$ cat src/rtl/alu_seq.sv
// Sequential ALU: single-cycle logic/arith/compare ops plus iterative
// shift-add multiply and restoring divide, one bit per clock.
module alu_seq #(
  parameter int unsigned WIDTH      = 16,
  parameter bit          CMP_SIGNED = 1'b0
) (
  input  logic             CLK,
  input  logic             RST,
  input  logic             START,
  input  logic [WIDTH-1:0] Q_AC,
  input  logic [WIDTH-1:0] Q_DR,
  input  logic [WIDTH-1:0] IN_IR,
  output logic             BUSY,
  output logic             DONE,
  output logic [WIDTH-1:0] ALU_Result,
  output logic [WIDTH-1:0] ALU_Hi,
  output logic [4:0]       FLAGS
);

  localparam int unsigned CNT_W = $clog2(WIDTH + 1);

  localparam logic [3:0] OP_ADD  = 4'h0;
  localparam logic [3:0] OP_SUB  = 4'h1;
  localparam logic [3:0] OP_MUL  = 4'h2;
  localparam logic [3:0] OP_DIV  = 4'h3;
  localparam logic [3:0] OP_SHL  = 4'h4;
  localparam logic [3:0] OP_SHR  = 4'h5;
  localparam logic [3:0] OP_ROL  = 4'h6;
  localparam logic [3:0] OP_ROR  = 4'h7;
  localparam logic [3:0] OP_AND  = 4'h8;
  localparam logic [3:0] OP_OR   = 4'h9;
  localparam logic [3:0] OP_XOR  = 4'hA;
  localparam logic [3:0] OP_NOR  = 4'hB;
  localparam logic [3:0] OP_NAND = 4'hC;
  localparam logic [3:0] OP_LT   = 4'hD;
  localparam logic [3:0] OP_GT   = 4'hE;
  localparam logic [3:0] OP_EQ   = 4'hF;

  typedef enum logic [1:0] {
    S_IDLE = 2'd0,
    S_MUL  = 2'd1,
    S_DIV  = 2'd2,
    S_DONE = 2'd3
  } state_e;

  state_e           state_q, state_d;
  logic [WIDTH-1:0] a_q, a_d;
  logic [WIDTH-1:0] b_q, b_d;
  logic [WIDTH-1:0] hi_q, hi_d;
  logic [WIDTH-1:0] lo_q, lo_d;
  logic [CNT_W-1:0] cnt_q, cnt_d;
  logic [WIDTH-1:0] res_q, res_d;
  logic [WIDTH-1:0] rhi_q, rhi_d;
  logic [4:0]       flg_q, flg_d;
  logic             busy_q, busy_d;
  logic             done_q, done_d;

  logic [3:0]       opcode;
  logic [WIDTH:0]   add_w, sub_w;
  logic             cmp_lt, cmp_gt;
  logic [WIDTH-1:0] op_res;
  logic             op_c, op_v;

  logic [WIDTH:0]   mul_sum;
  logic [WIDTH-1:0] mul_hi, mul_lo;
  logic [WIDTH:0]   div_sh, div_df;
  logic             div_ge;
  logic [WIDTH-1:0] div_rem, div_quo;

  logic             load;
  logic [WIDTH-1:0] fin_res, fin_hi;
  logic             fin_c, fin_v, fin_dz;

  // Operand bits below the opcode field carry no meaning for this block.
  logic unused_ir;
  assign unused_ir = ^IN_IR[WIDTH-5:0];

  assign opcode = IN_IR[WIDTH-1 -: 4];

  // Single-cycle result, evaluated straight from the inputs in IDLE.
  always_comb begin
    add_w  = {1'b0, Q_AC} + {1'b0, Q_DR};
    sub_w  = {1'b0, Q_AC} - {1'b0, Q_DR};
    if (CMP_SIGNED) begin
      cmp_lt = $signed(Q_AC) < $signed(Q_DR);
      cmp_gt = $signed(Q_AC) > $signed(Q_DR);
    end else begin
      cmp_lt = Q_AC < Q_DR;
      cmp_gt = Q_AC > Q_DR;
    end
    op_res = '0;
    op_c   = 1'b0;
    op_v   = 1'b0;
    case (opcode)
      OP_ADD: begin
        op_res = add_w[WIDTH-1:0];
        op_c   = add_w[WIDTH];
        op_v   = (Q_AC[WIDTH-1] == Q_DR[WIDTH-1]) && (add_w[WIDTH-1] != Q_AC[WIDTH-1]);
      end
      OP_SUB: begin
        op_res = sub_w[WIDTH-1:0];
        op_c   = sub_w[WIDTH];
        op_v   = (Q_AC[WIDTH-1] != Q_DR[WIDTH-1]) && (sub_w[WIDTH-1] != Q_AC[WIDTH-1]);
      end
      OP_SHL: begin
        op_res = {Q_AC[WIDTH-2:0], 1'b0};
        op_c   = Q_AC[WIDTH-1];
      end
      OP_SHR: begin
        op_res = {1'b0, Q_AC[WIDTH-1:1]};
        op_c   = Q_AC[0];
      end
      OP_ROL: begin
        op_res = {Q_AC[WIDTH-2:0], Q_AC[WIDTH-1]};
        op_c   = Q_AC[WIDTH-1];
      end
      OP_ROR: begin
        op_res = {Q_AC[0], Q_AC[WIDTH-1:1]};
        op_c   = Q_AC[0];
      end
      OP_AND:  op_res = Q_AC & Q_DR;
      OP_OR:   op_res = Q_AC | Q_DR;
      OP_XOR:  op_res = Q_AC ^ Q_DR;
      OP_NOR:  op_res = ~(Q_AC | Q_DR);
      OP_NAND: op_res = ~(Q_AC & Q_DR);
      OP_LT:   op_res = WIDTH'(cmp_lt);
      OP_GT:   op_res = WIDTH'(cmp_gt);
      OP_EQ:   op_res = WIDTH'(Q_AC == Q_DR);
      default: op_res = '0;
    endcase
  end

  // One multiply step ({hi,lo} shifts right) and one restoring-divide step
  // (remainder in hi, dividend/quotient shifting left through lo).
  always_comb begin
    mul_sum = {1'b0, hi_q} + (lo_q[0] ? {1'b0, a_q} : '0);
    mul_hi  = mul_sum[WIDTH:1];
    mul_lo  = {mul_sum[0], lo_q[WIDTH-1:1]};
    div_sh  = {hi_q, lo_q[WIDTH-1]};
    div_df  = div_sh - {1'b0, b_q};
    div_ge  = ~div_df[WIDTH];
    div_rem = div_ge ? div_df[WIDTH-1:0] : div_sh[WIDTH-1:0];
    div_quo = {lo_q[WIDTH-2:0], div_ge};
  end

  // Next-state, datapath and result capture.
  always_comb begin
    state_d = state_q;
    a_d     = a_q;
    b_d     = b_q;
    hi_d    = hi_q;
    lo_d    = lo_q;
    cnt_d   = cnt_q;
    res_d   = res_q;
    rhi_d   = rhi_q;
    flg_d   = flg_q;
    load    = 1'b0;
    fin_res = '0;
    fin_hi  = '0;
    fin_c   = 1'b0;
    fin_v   = 1'b0;
    fin_dz  = 1'b0;
    case (state_q)
      S_IDLE: begin
        if (START) begin
          a_d   = Q_AC;
          b_d   = Q_DR;
          cnt_d = '0;
          if (opcode == OP_MUL) begin
            state_d = S_MUL;
            hi_d    = '0;
            lo_d    = Q_DR;
          end else if ((opcode == OP_DIV) && (Q_DR != '0)) begin
            state_d = S_DIV;
            hi_d    = '0;
            lo_d    = Q_AC;
          end else if (opcode == OP_DIV) begin
            state_d = S_DONE;
            load    = 1'b1;
            fin_res = '1;
            fin_hi  = Q_AC;
            fin_dz  = 1'b1;
          end else begin
            state_d = S_DONE;
            load    = 1'b1;
            fin_res = op_res;
            fin_c   = op_c;
            fin_v   = op_v;
          end
        end
      end
      S_MUL: begin
        hi_d  = mul_hi;
        lo_d  = mul_lo;
        cnt_d = cnt_q + CNT_W'(1);
        if (cnt_q == CNT_W'(WIDTH - 1)) begin
          state_d = S_DONE;
          load    = 1'b1;
          fin_res = mul_lo;
          fin_hi  = mul_hi;
          fin_v   = (mul_hi != '0);
        end
      end
      S_DIV: begin
        hi_d  = div_rem;
        lo_d  = div_quo;
        cnt_d = cnt_q + CNT_W'(1);
        if (cnt_q == CNT_W'(WIDTH - 1)) begin
          state_d = S_DONE;
          load    = 1'b1;
          fin_res = div_quo;
          fin_hi  = div_rem;
        end
      end
      S_DONE: begin
        state_d = S_IDLE;
        cnt_d   = '0;
      end
      default: state_d = S_IDLE;
    endcase
    if (load) begin
      res_d = fin_res;
      rhi_d = fin_hi;
      flg_d = {(fin_res == '0), fin_res[WIDTH-1], fin_c, fin_v, fin_dz};
    end
    busy_d = (state_d != S_IDLE);
    done_d = (state_d == S_DONE);
  end

  always_ff @(posedge CLK or posedge RST) begin
    if (RST) begin
      state_q <= S_IDLE;
      a_q     <= '0;
      b_q     <= '0;
      hi_q    <= '0;
      lo_q    <= '0;
      cnt_q   <= '0;
      res_q   <= '0;
      rhi_q   <= '0;
      flg_q   <= '0;
      busy_q  <= 1'b0;
      done_q  <= 1'b0;
    end else begin
      state_q <= state_d;
      a_q     <= a_d;
      b_q     <= b_d;
      hi_q    <= hi_d;
      lo_q    <= lo_d;
      cnt_q   <= cnt_d;
      res_q   <= res_d;
      rhi_q   <= rhi_d;
      flg_q   <= flg_d;
      busy_q  <= busy_d;
      done_q  <= done_d;
    end
  end

  assign BUSY       = busy_q;
  assign DONE       = done_q;
  assign ALU_Result = res_q;
  assign ALU_Hi     = rhi_q;
  assign FLAGS      = flg_q;

endmodule
$ cat config.mk
export PLATFORM = asap7
export DESIGN_NAME = alu_seq
export DESIGN_NICKNAME = d
export VERILOG_FILES = /design/src/rtl/alu_seq.sv
export SDC_FILE = /design/constraint.sdc
export NUM_CORES = 1
export LEC_CHECK = 0
export ABC_CLOCK_PERIOD_IN_PS = 1210
export BUFFER_PORTS_ARGS = -buffer_cell BUFx4_ASAP7_75t_R
export CAP_MARGIN = 20
export CORE_MARGIN = 1
export CORE_UTILIZATION = 30
export CORNER = BC
export DETAILED_ROUTE_END_ITERATION = 7
export GPL_ROUTABILITY_DRIVEN = 0
export HOLD_SLACK_MARGIN = 6.0
export PLACE_DENSITY = 0.53
export SETUP_SLACK_MARGIN = 10.0
export SLEW_MARGIN = 25
export SYNTH_ARGS = -nofsm -noshare
export SYNTH_HDL_FRONTEND = slang
export SYNTH_SLANG_ARGS = --single-unit
$ cat constraint.sdc
# times in ps, capacitances in fF
create_clock -name CLK -period 1210 [get_ports CLK]
set_input_delay 121 -clock CLK [delete_from_list [all_inputs] [get_ports CLK]]
set_output_delay 121 -clock CLK [all_outputs]
set_load 1 [all_outputs]
==> reports/results.tsv, run 1 <==
metric	value	unit
nNetsFinal	1537	
synth_simple_gate_area_frac	0.230	
rows	88	
setup_viol	0	
root_buffer	BUFx8	
dr_wl_m4	406	um
dieArea	669	um^2
tritoncts	done	
yosys-top-cells-count	INVx1, NAND2x1, DFFASRHQNx1, AO21x1, BUFx2	
ys.flop_type	DFFASRHQNx1	
cts_buffers	9	
r2r_cells	16	
holdBufCountCts	0	
m2Wirelength	1960	um
r2r-end	FLAGS[1]	
finalMaxSlewViolations	0	
fin_worst_skew	5.32	ps
setup_tns	0	ps
endpoint	FLAGS[1]	
avgRoutedWirePerCell	2.94	um
seq_area_frac_synth	0.242	
ff2ff_setup_slack	705	ps
syn-instance-count	1400	
top_layer_used	M5	
core_area	566	um^2
worst-setup-path-type	reg2reg	
drtIter0Drc	413	
slew_headroom	0.334	
initial_utilization	0.302	
finalHoldViolCount	0	
rsz0062_at_grt	false	
peakVddDrop	0.00218	V
synth_top_area_share	0.242	
powerDensity	7670	nW/um^2
ys_async_sr_fraction	1.00	
end_kind	register	
leakagePower	0.107	uW
multiInputGateArea	114	um^2
hp-class	reg2reg	
drc_errors	0	
tightest_slew	213	ps
ys_types	46	
arrival	546	ps
nFillCells	2760	
cts.repair.resized	0	
grt_usage	0.0853	
clock_path_buffers	2	
drt-total-wl	4880	um
grt_pass1_vias	11982	
portBuffers	77	
power	1410	uW
diodes	0	
crit_fanout	51	
grt_max_degree	68	
area_growth	7.37	%
fmax	1.98	GHz
crit_path_start	lo_q[0]	
synth_comb_area_leader	compound AO/OA/AOI/OAI gates	
die_w	25.9	um
synth_area_per_cell	0.122	um^2
drive_gt1_frac	0.337	
cts.sinks	109	
final-seq-area	41.3	um^2
startpoint_type	register	
dr_wl_m3	2410	um
holdWs	38.1	ps
synth_seq_cells	109	
synth_most_common_cell	INVx1	
htreeDepth	3	
worstPathRequired	1251	ps
run_status	complete, no violations	
ant_nets	0	
hpwl	3620	um
synth_area	171	um^2
fin_crit_sh	0.417	
reg2reg_from	lo_q[0]	
synth-compound-area-share	0.325	
synth_area_leaders	DFFASRHQNx1, NAND2x1, OA21x2	
grt_pass1_wl	7130	um
synth-xor-area-share	0.0763	
final.min_clock_period	505	ps
postCtsSetupBuffers	0	
insertion_delay	48	ps
dr.pass1.iters	4	
clk_pin_slew_worst_paths	20	ps
cap_viol_max_count	0	
dr_total_vias	13799	
overflow	0	
yosys_warnings	1	
die_h	25.9	um
via_per_inst	8.31	
synthAdderAreaFrac	0.0356	
ios	90	
yosysTopAreaCell	DFFASRHQNx1	
-- per-stage QoR --
step	area, um^2	cells	setup slack, ps	util
detailed placement	180	1643	671	0.317
global placement	180	1643	671	0.317
CTS	183	1659	720	0.324
finish	183	1661	705	0.324
floorplan	176	1508	725	-
global route	183	1661	699	0.324
-- final cells by class --
| class | instances | area share |
|---|---|---|
| tie cells | 109 | 0.0260 |
| well taps | 176 | 0.0280 |
| flip-flops and latches | 109 | 0.225 |
| multi-input cells | 1030 | 0.621 |
| inverters | 137 | 0.0329 |
| clock inverters | 7 | 0.0107 |
| clock buffers | 9 | 0.00858 |
| repair buffers | 84 | 0.0471 |
-- cell families after synthesis --
kind of cell / after synthesis
compound gates: 473
simple gates: 433
buf+inv: 260
flops: 109
xor+xnor: 81
fa+ha+maj: 43
other cells: 1
-- worst max-delay path, cell delays in order, from the launching register on --
cell and delay, ps:
DFFASRHQNx1 44, BUFx3 41, NOR2x1 29, MAJx2 31
FAx1 42, OAI21x1 15, AO32x1 29, AOI22x1 17
AO221x1 27, AO32x1 20, OA211x2 26, AO211x2 25
AND3x1 22, XNOR2x1 10, OR5x1 36, OR4x1 29
AO21x1 16
-- state kept, by name, indices dropped and copies added (netlist names) --
signal / flops
ALU_Hi: 16
a_q: 16
b_q: 16
hi_q: 16
ALU_Result: 15
BUSY: 1
DONE: 1
lo_q: 16
state_q: 2
FLAGS: 5
cnt_q: 5
-- power breakdown --
group / leakage [uW] / internal, uW / switching [uW]
sequential: 0.0126 / 221 / 109
combinational: 0.0923 / 515 / 460
clock: 0.00219 / 40.7 / 61.1
total: 0.107 / 777 / 631
-- layer usage --
layer,vias to the layer above,track usage
M1,4981,-
M2,7947,0.211
M3,799,0.175
M4,72,0.0105
M5,0,0.0174
M6,0,0
M7,-,0
-- how the worst min path moves through the flow --
stage,start,end,slack [ps],depth (start not counted)
2_1_floorplan,ALU_Result[4],ALU_Result[4],37,1
3_3_place_gp,ALU_Result[7],ALU_Result[7],38,1
3_5_place_dp,ALU_Result[7],ALU_Result[7],38,1
4_1_cts,ALU_Result[7],ALU_Result[7],38,1
5_1_grt,ALU_Result[7],ALU_Result[7],39,1
6_report,ALU_Result[7],ALU_Result[7],38,1
-- cells in the final DEF, fill, tap and decap left out, drive strengths merged, types with 14 or more instances in the layout --
cell type,Yosys,layout
INV,137,139
NAND2,124,124
DFFASRHQN,109,109
TIEHI,1,109
AO21,109,109
OA21,106,106
BUF,123,93
AND2,84,84
XNOR2,66,66
OR3,58,58
OR2,45,45
OAI21,43,43
AO32,43,43
AO221,39,39
MAJ,37,37
AND3,36,36
NOR2,35,35
OR4,22,22
AOI22,21,21
AO22,20,20
AOI21,19,19
OAI22,18,18
OA211,18,18
XOR2,15,15
AND4,14,14
No activity file was read; power rests on OpenSTA's default activity.
==> run 2: changes to the inputs <==
--- a/config.mk
+++ b/config.mk
@@ -5,7 +5,7 @@
 export SDC_FILE = /design/constraint.sdc
 export NUM_CORES = 1
 export LEC_CHECK = 0
-export ABC_CLOCK_PERIOD_IN_PS = 1210
+export ABC_CLOCK_PERIOD_IN_PS = 440
 export BUFFER_PORTS_ARGS = -buffer_cell BUFx4_ASAP7_75t_R
 export CAP_MARGIN = 20
 export CORE_MARGIN = 1
@@ -14,7 +14,7 @@
 export DETAILED_ROUTE_END_ITERATION = 7
 export GPL_ROUTABILITY_DRIVEN = 0
 export HOLD_SLACK_MARGIN = 6.0
-export PLACE_DENSITY = 0.53
+export PLACE_DENSITY = 0.54
 export SETUP_SLACK_MARGIN = 10.0
 export SLEW_MARGIN = 25
 export SYNTH_ARGS = -nofsm -noshare
==> constraint.sdc (replaced) <==
# times in ps, capacitances in fF
create_clock -name CLK -period 440 [get_ports CLK]
set_input_delay 44 -clock CLK [delete_from_list [all_inputs] [get_ports CLK]]
set_output_delay 44 -clock CLK [all_outputs]
set_load 1 [all_outputs]
==> reports/results.tsv, run 2 (same netlist as run 1, synthesis figures left out) <==
metric	value	unit
run_status	complete, no violations	
avgRoutedWirePerCell	2.87	um
rsz0062_at_grt	false	
grt_pass1_vias	12076	
htreeDepth	3	
drive_gt1_frac	0.353	
area_growth	9.15	%
r2r_cells	16	
seqPwrFrac	0.211	
powerDensity	20900	nW/um^2
cts.sinks	109	
final.min_clock_period	417	ps
rows	88	
leakagePower	0.110	uW
p_int	2160	uW
hold_path_depth	2	
ant_nets	0	
root_buffer	BUFx8	
dr_wl_m4	449	um
worstHoldStart	Q_AC[3]	
power.share.switching	0.446	
hp-class	in2reg	
drtIter0Drc	449	
cp_slowest_stage_delay	50	ps
comb_power_share	0.720	
initial_utilization	0.302	
overflow	0	
ios	90	
via_per_inst	8.23	
crit_fanout	4	
worstPathRequired	481	ps
nFillCells	2732	
finalHoldViolCount	0	
cpMostUsedCell	AO32x1	
ff2ff_setup_slack	23	ps
die_h	25.9	um
core_area	566	um^2
fmax	2.40	GHz
hpwl	3720	um
slew_headroom	0.437	
power	3910	uW
peakVddDrop	0.00614	V
m2Wirelength	1880	um
fin_worst_skew	3.05	ps
worst-setup-path-type	reg2reg	
grt_usage	0.0857	
p_switching	1740	uW
postLayoutCoreUtil	0.330	
final_cell_mix	INVx1, NAND2x1, DFFASRHQNx1, TIEHIx1, AO21x1	
dr.pass1.iters	4	
tightest_slew	180	ps
whs_endpoint	ALU_Hi[3]	
clk_pin_slew_worst_paths	17	ps
fin_crit_sh	0.948	
dr_total_vias	13948	
clock_path_buffers	2	
drt-total-wl	4870	um
instances_no_fill	1695	
grt_pass1_wl	7150	um
reg2reg_from	a_q[1]	
end_kind	register	
cap_viol_max_count	0	
setup_tns	0	ps
dr_wl_m3	2420	um
diodes	0	
startpoint_type	register	
insertion_delay	45	ps
cp_slowest_cell	DFFASRHQNx1	
portBuffers	77	
finalMaxSlewViolations	0	
arrival	458	ps
die_w	25.9	um
setup_viol	0	
nNetsFinal	1571	
tritoncts	done	
r2r-end	FLAGS[1]	
cts_buffers	9	
pwr-share-clk	0.069	
layout_commonest_cell	INVx1	
dieArea	669	um^2
grt_max_degree	51	
crit_path_cell_trace	AOI211x1 > OA21x2 > MAJx2 > FAx1 > OAI21x1 > AO32x1 > AOI22x1 > AO221x1 > AO32x1 > OA211x2 > AO211x2 > AND3x1 > XNOR2x1 > OR5x1 > OR4x1 > AO21x1	
dp_cells	1677	
drc_errors	0	
==> run 2: through the flow <==
stage          hold WS, ps  area (um^2)  setup slack (ps)
2_1_floorplan         36.9          176              12.9
3_3_place_gp          38.2          183              25.5
3_5_place_dp          38.4          183              23.5
4_1_cts               22.8          186              19.7
5_1_grt               22.4          186              10.6
6_report              25.8          186              22.9
==> run 2: metal layers <==
metal | part of all wire | GRT usage
M4 | 0.092 | 0.0186
M3 | 0.50 | 0.178
M2 | 0.39 | 0.201
M7 | 0 | 0
M5 | 0.024 | 0.0181
M6 | 0.00021 | 0
==> run 2: worst max-delay path: cells and delay by family, from the launching register on <==
family / cells / cell delay, ps
flops: 1 / 50
xor+xnor: 1 / 10
compound gates: 10 / 208
fa+ha+maj: 2 / 64
simple gates: 3 / 78
==> run 2: final cells by class <==
class	instances	area [um^2]	share of cell area
Timing Repair Buffer	118	11.7	0.0629
Clock buffer	9	1.57	0.00844
Inverter	137	6.04	0.0324
Multi-Input combinational cell	1030	114	0.612
Clock inverter	7	1.84	0.00985
Sequential cell	109	41.3	0.222
Tie cell	109	4.77	0.0256
Tap cell	176	5.13	0.0275
==> run 2: power by group through the flow <==
stage          logic (uW)  registers [uW]  clock network [uW]
3_5_place_dp         2790             835                   0
4_1_cts              2800             826                 272
6_report             2810             826                 269
5_1_grt              2920             839                 282
3_3_place_gp         2780             835                   0
2_1_floorplan        2560             756                   0
==> run 2: repair_timing <==
item,in CTS,in global routing
setup endpoints to repair,0,1
gates resized for setup,0,0
setup buffers,0,2
hold buffers,0,0
==> run 2: how the worst max path moves through the flow <==
| stage | depth (start not counted) | startpoint | end | slack [ps] |
|---|---|---|---|---|
| 2_1_floorplan | 20 | lo_q[0] | FLAGS[1] | 13 |
| 3_3_place_gp | 16 | lo_q[0] | FLAGS[1] | 26 |
| 3_5_place_dp | 16 | lo_q[0] | FLAGS[1] | 24 |
| 4_1_cts | 16 | lo_q[0] | FLAGS[1] | 20 |
| 5_1_grt | 16 | a_q[1] | FLAGS[1] | 11 |
| 6_report | 16 | a_q[1] | FLAGS[1] | 23 |
==> run 3: changes to the inputs <==
--- a/config.mk
+++ b/config.mk
@@ -9,12 +9,12 @@
 export BUFFER_PORTS_ARGS = -buffer_cell BUFx4_ASAP7_75t_R
 export CAP_MARGIN = 20
 export CORE_MARGIN = 1
-export CORE_UTILIZATION = 30
+export CORE_UTILIZATION = 56
 export CORNER = BC
 export DETAILED_ROUTE_END_ITERATION = 7
 export GPL_ROUTABILITY_DRIVEN = 0
 export HOLD_SLACK_MARGIN = 6.0
-export PLACE_DENSITY = 0.54
+export PLACE_DENSITY = 0.85
 export SETUP_SLACK_MARGIN = 10.0
 export SLEW_MARGIN = 25
 export SYNTH_ARGS = -nofsm -noshare
==> reports/results.tsv, run 3 (same netlist as run 1, synthesis figures left out) <==
metric	value	unit
run_status	complete, no violations	
final.min_clock_period	420	ps
die_h	19.5	um
cts.repair.resized	0	
cp.depth	16	
final_cell_mix	INVx1, NAND2x1, DFFASRHQNx1, TIEHIx1, AO21x1	
holdBufCountCts	0	
diodes	0	
dieArea	379	um^2
m2Wirelength	1280	um
grt_max_degree	59	
crit_path_start	hi_q[1]	
dr.pass1.iters	4	
ant_nets	0	
layout_commonest_cell	INVx1	
dr_wl_m3	2170	um
rsz0062_at_grt	false	
endpoint	FLAGS[1]	
clock_path_buffers	2	
setup_viol	0	
grt_usage	0.134	
drive_gt1_frac	0.350	
fmax	2.38	GHz
postLayoutCoreUtil	0.609	
setup_tns	0	ps
portBuffers	77	
worst-setup-path-type	reg2reg	
dr_wl_m4	668	um
initial_utilization	0.569	
dr_total_vias	14011	
end_kind	register	
cp_slowest_cell	DFFASRHQNx1	
area_growth	7.02	%
tightest_slew	175	ps
peakVddDrop	0.00849	V
powerDensity	21000	nW/um^2
fin_worst_skew	4.52	ps
overflow	0	
core_area	300	um^2
grt_pass1_vias	12537	
cap_viol_max_count	0	
rows	64	
avgRoutedWirePerCell	2.60	um
insertion_delay	53	ps
hp-class	in2reg	
reg2reg_from	hi_q[1]	
grt_pass1_wl	6560	um
arrival	469	ps
crit_fanout	4	
holdWs	18.9	ps
clk_pin_slew_worst_paths	22	ps
via_per_inst	8.54	
drc_errors	0	
cp_slowest_stage_delay	55	ps
timing.critical_path.buf_inv	0	
ios	90	
drtIter0Drc	457	
startpoint_type	register	
root_buffer	BUFx4	
leakagePower	0.109	uW
path_delay_family	compound AO/OA/AOI/OAI gates	
r2r_cells	16	
cts.sinks	109	
crit_path_cell_trace	AOI211x1 > OA21x2 > MAJx2 > FAx1 > NAND2x1 > AO32x1 > AOI22x1 > AO221x1 > AO32x1 > OA211x2 > AO21x1 > AND3x1 > XNOR2x1 > OR5x1 > OR4x1 > AO21x1	
cts_buffers	9	
r2r-end	FLAGS[1]	
finalMaxSlewViolations	0	
nNetsFinal	1565	
ff2ff_setup_slack	20	ps
hpwl	3230	um
htreeDepth	3	
slew_headroom	0.452	
finalHoldViolCount	0	
worstPathRequired	489	ps
die_w	19.5	um
drt-total-wl	4270	um
tritoncts	done	
fin_crit_sh	0.954	
-- run 3: cell count changes in the layout (fill, tap and decap cells not counted), sizes merged --
cell     delta
CKINVDC     -5
INV         +2
BUF         -3
-- run 3: how the worst min path moves through the flow --
stage	startpoint	to	slack [ps]	cells past startpoint
5_1_grt	Q_AC[0]	a_q[0]	16	2
6_report	Q_AC[0]	a_q[0]	19	2
3_5_place_dp	ALU_Result[7]	ALU_Result[7]	38	1
4_1_cts	Q_AC[0]	a_q[0]	17	2
3_3_place_gp	ALU_Result[4]	ALU_Result[4]	38	1
2_1_floorplan	ALU_Result[4]	ALU_Result[4]	37	1
-- run 3: area by class of cell --
type | count | area [um^2]
tie | 109 | 4.77
fill | 1564 | 118
timing repair buffer | 112 | 11.2
tap | 128 | 3.73
inverter | 137 | 6.04
clock buffer | 12 | 1.40
multi-input combinational | 1030 | 114
clock inverter | 4 | 0.365
sequential | 109 | 41.3
-- run 3: metrics by stage --
stage	instance area [um^2]	std cells	setup WS (ps)	total power, uW
floorplan	176	1508	12.9	3310
global placement	181	1623	29.6	3550
detailed placement	181	1623	23.7	3590
CTS	183	1639	20.7	3800
global route	183	1641	12.0	3950
finish	183	1641	20.3	3830
-- run 3: metal layers --
layer,share of wire,GRT usage,up-vias
M7,0,0,-
M1,-,-,5037
M4,0.16,0.0307,136
M2,0.30,0.302,7495
M5,0.035,0.0350,0
M3,0.51,0.281,1343
M6,0,0,0
-- run 3: where the power goes --
group	internal (uW)	switching, uW	total (uW)
registers	606	233	840
clock network	84.3	132	217
logic	1440	1340	2780
total	2130	1700	3830
-- run 3: worst reg2reg max path, stage by stage, from the launching register on --
cell,delay (ps)
DFFASRHQNx1,55
AOI211x1,15
OA21x2,22
MAJx2,24
FAx1,32
NAND2x1,19
AO32x1,22
AOI22x1,13
AO221x1,33
AO32x1,25
OA211x2,32
AO21x1,23
AND3x1,17
XNOR2x1,17
OR5x1,29
OR4x1,25
AO21x1,16
-- run 3: timing repair --
action                     in CTS  in global routing
setup endpoints to repair       0                  1
setup buffers                   0                  2
hold endpoints to repair        0                  0
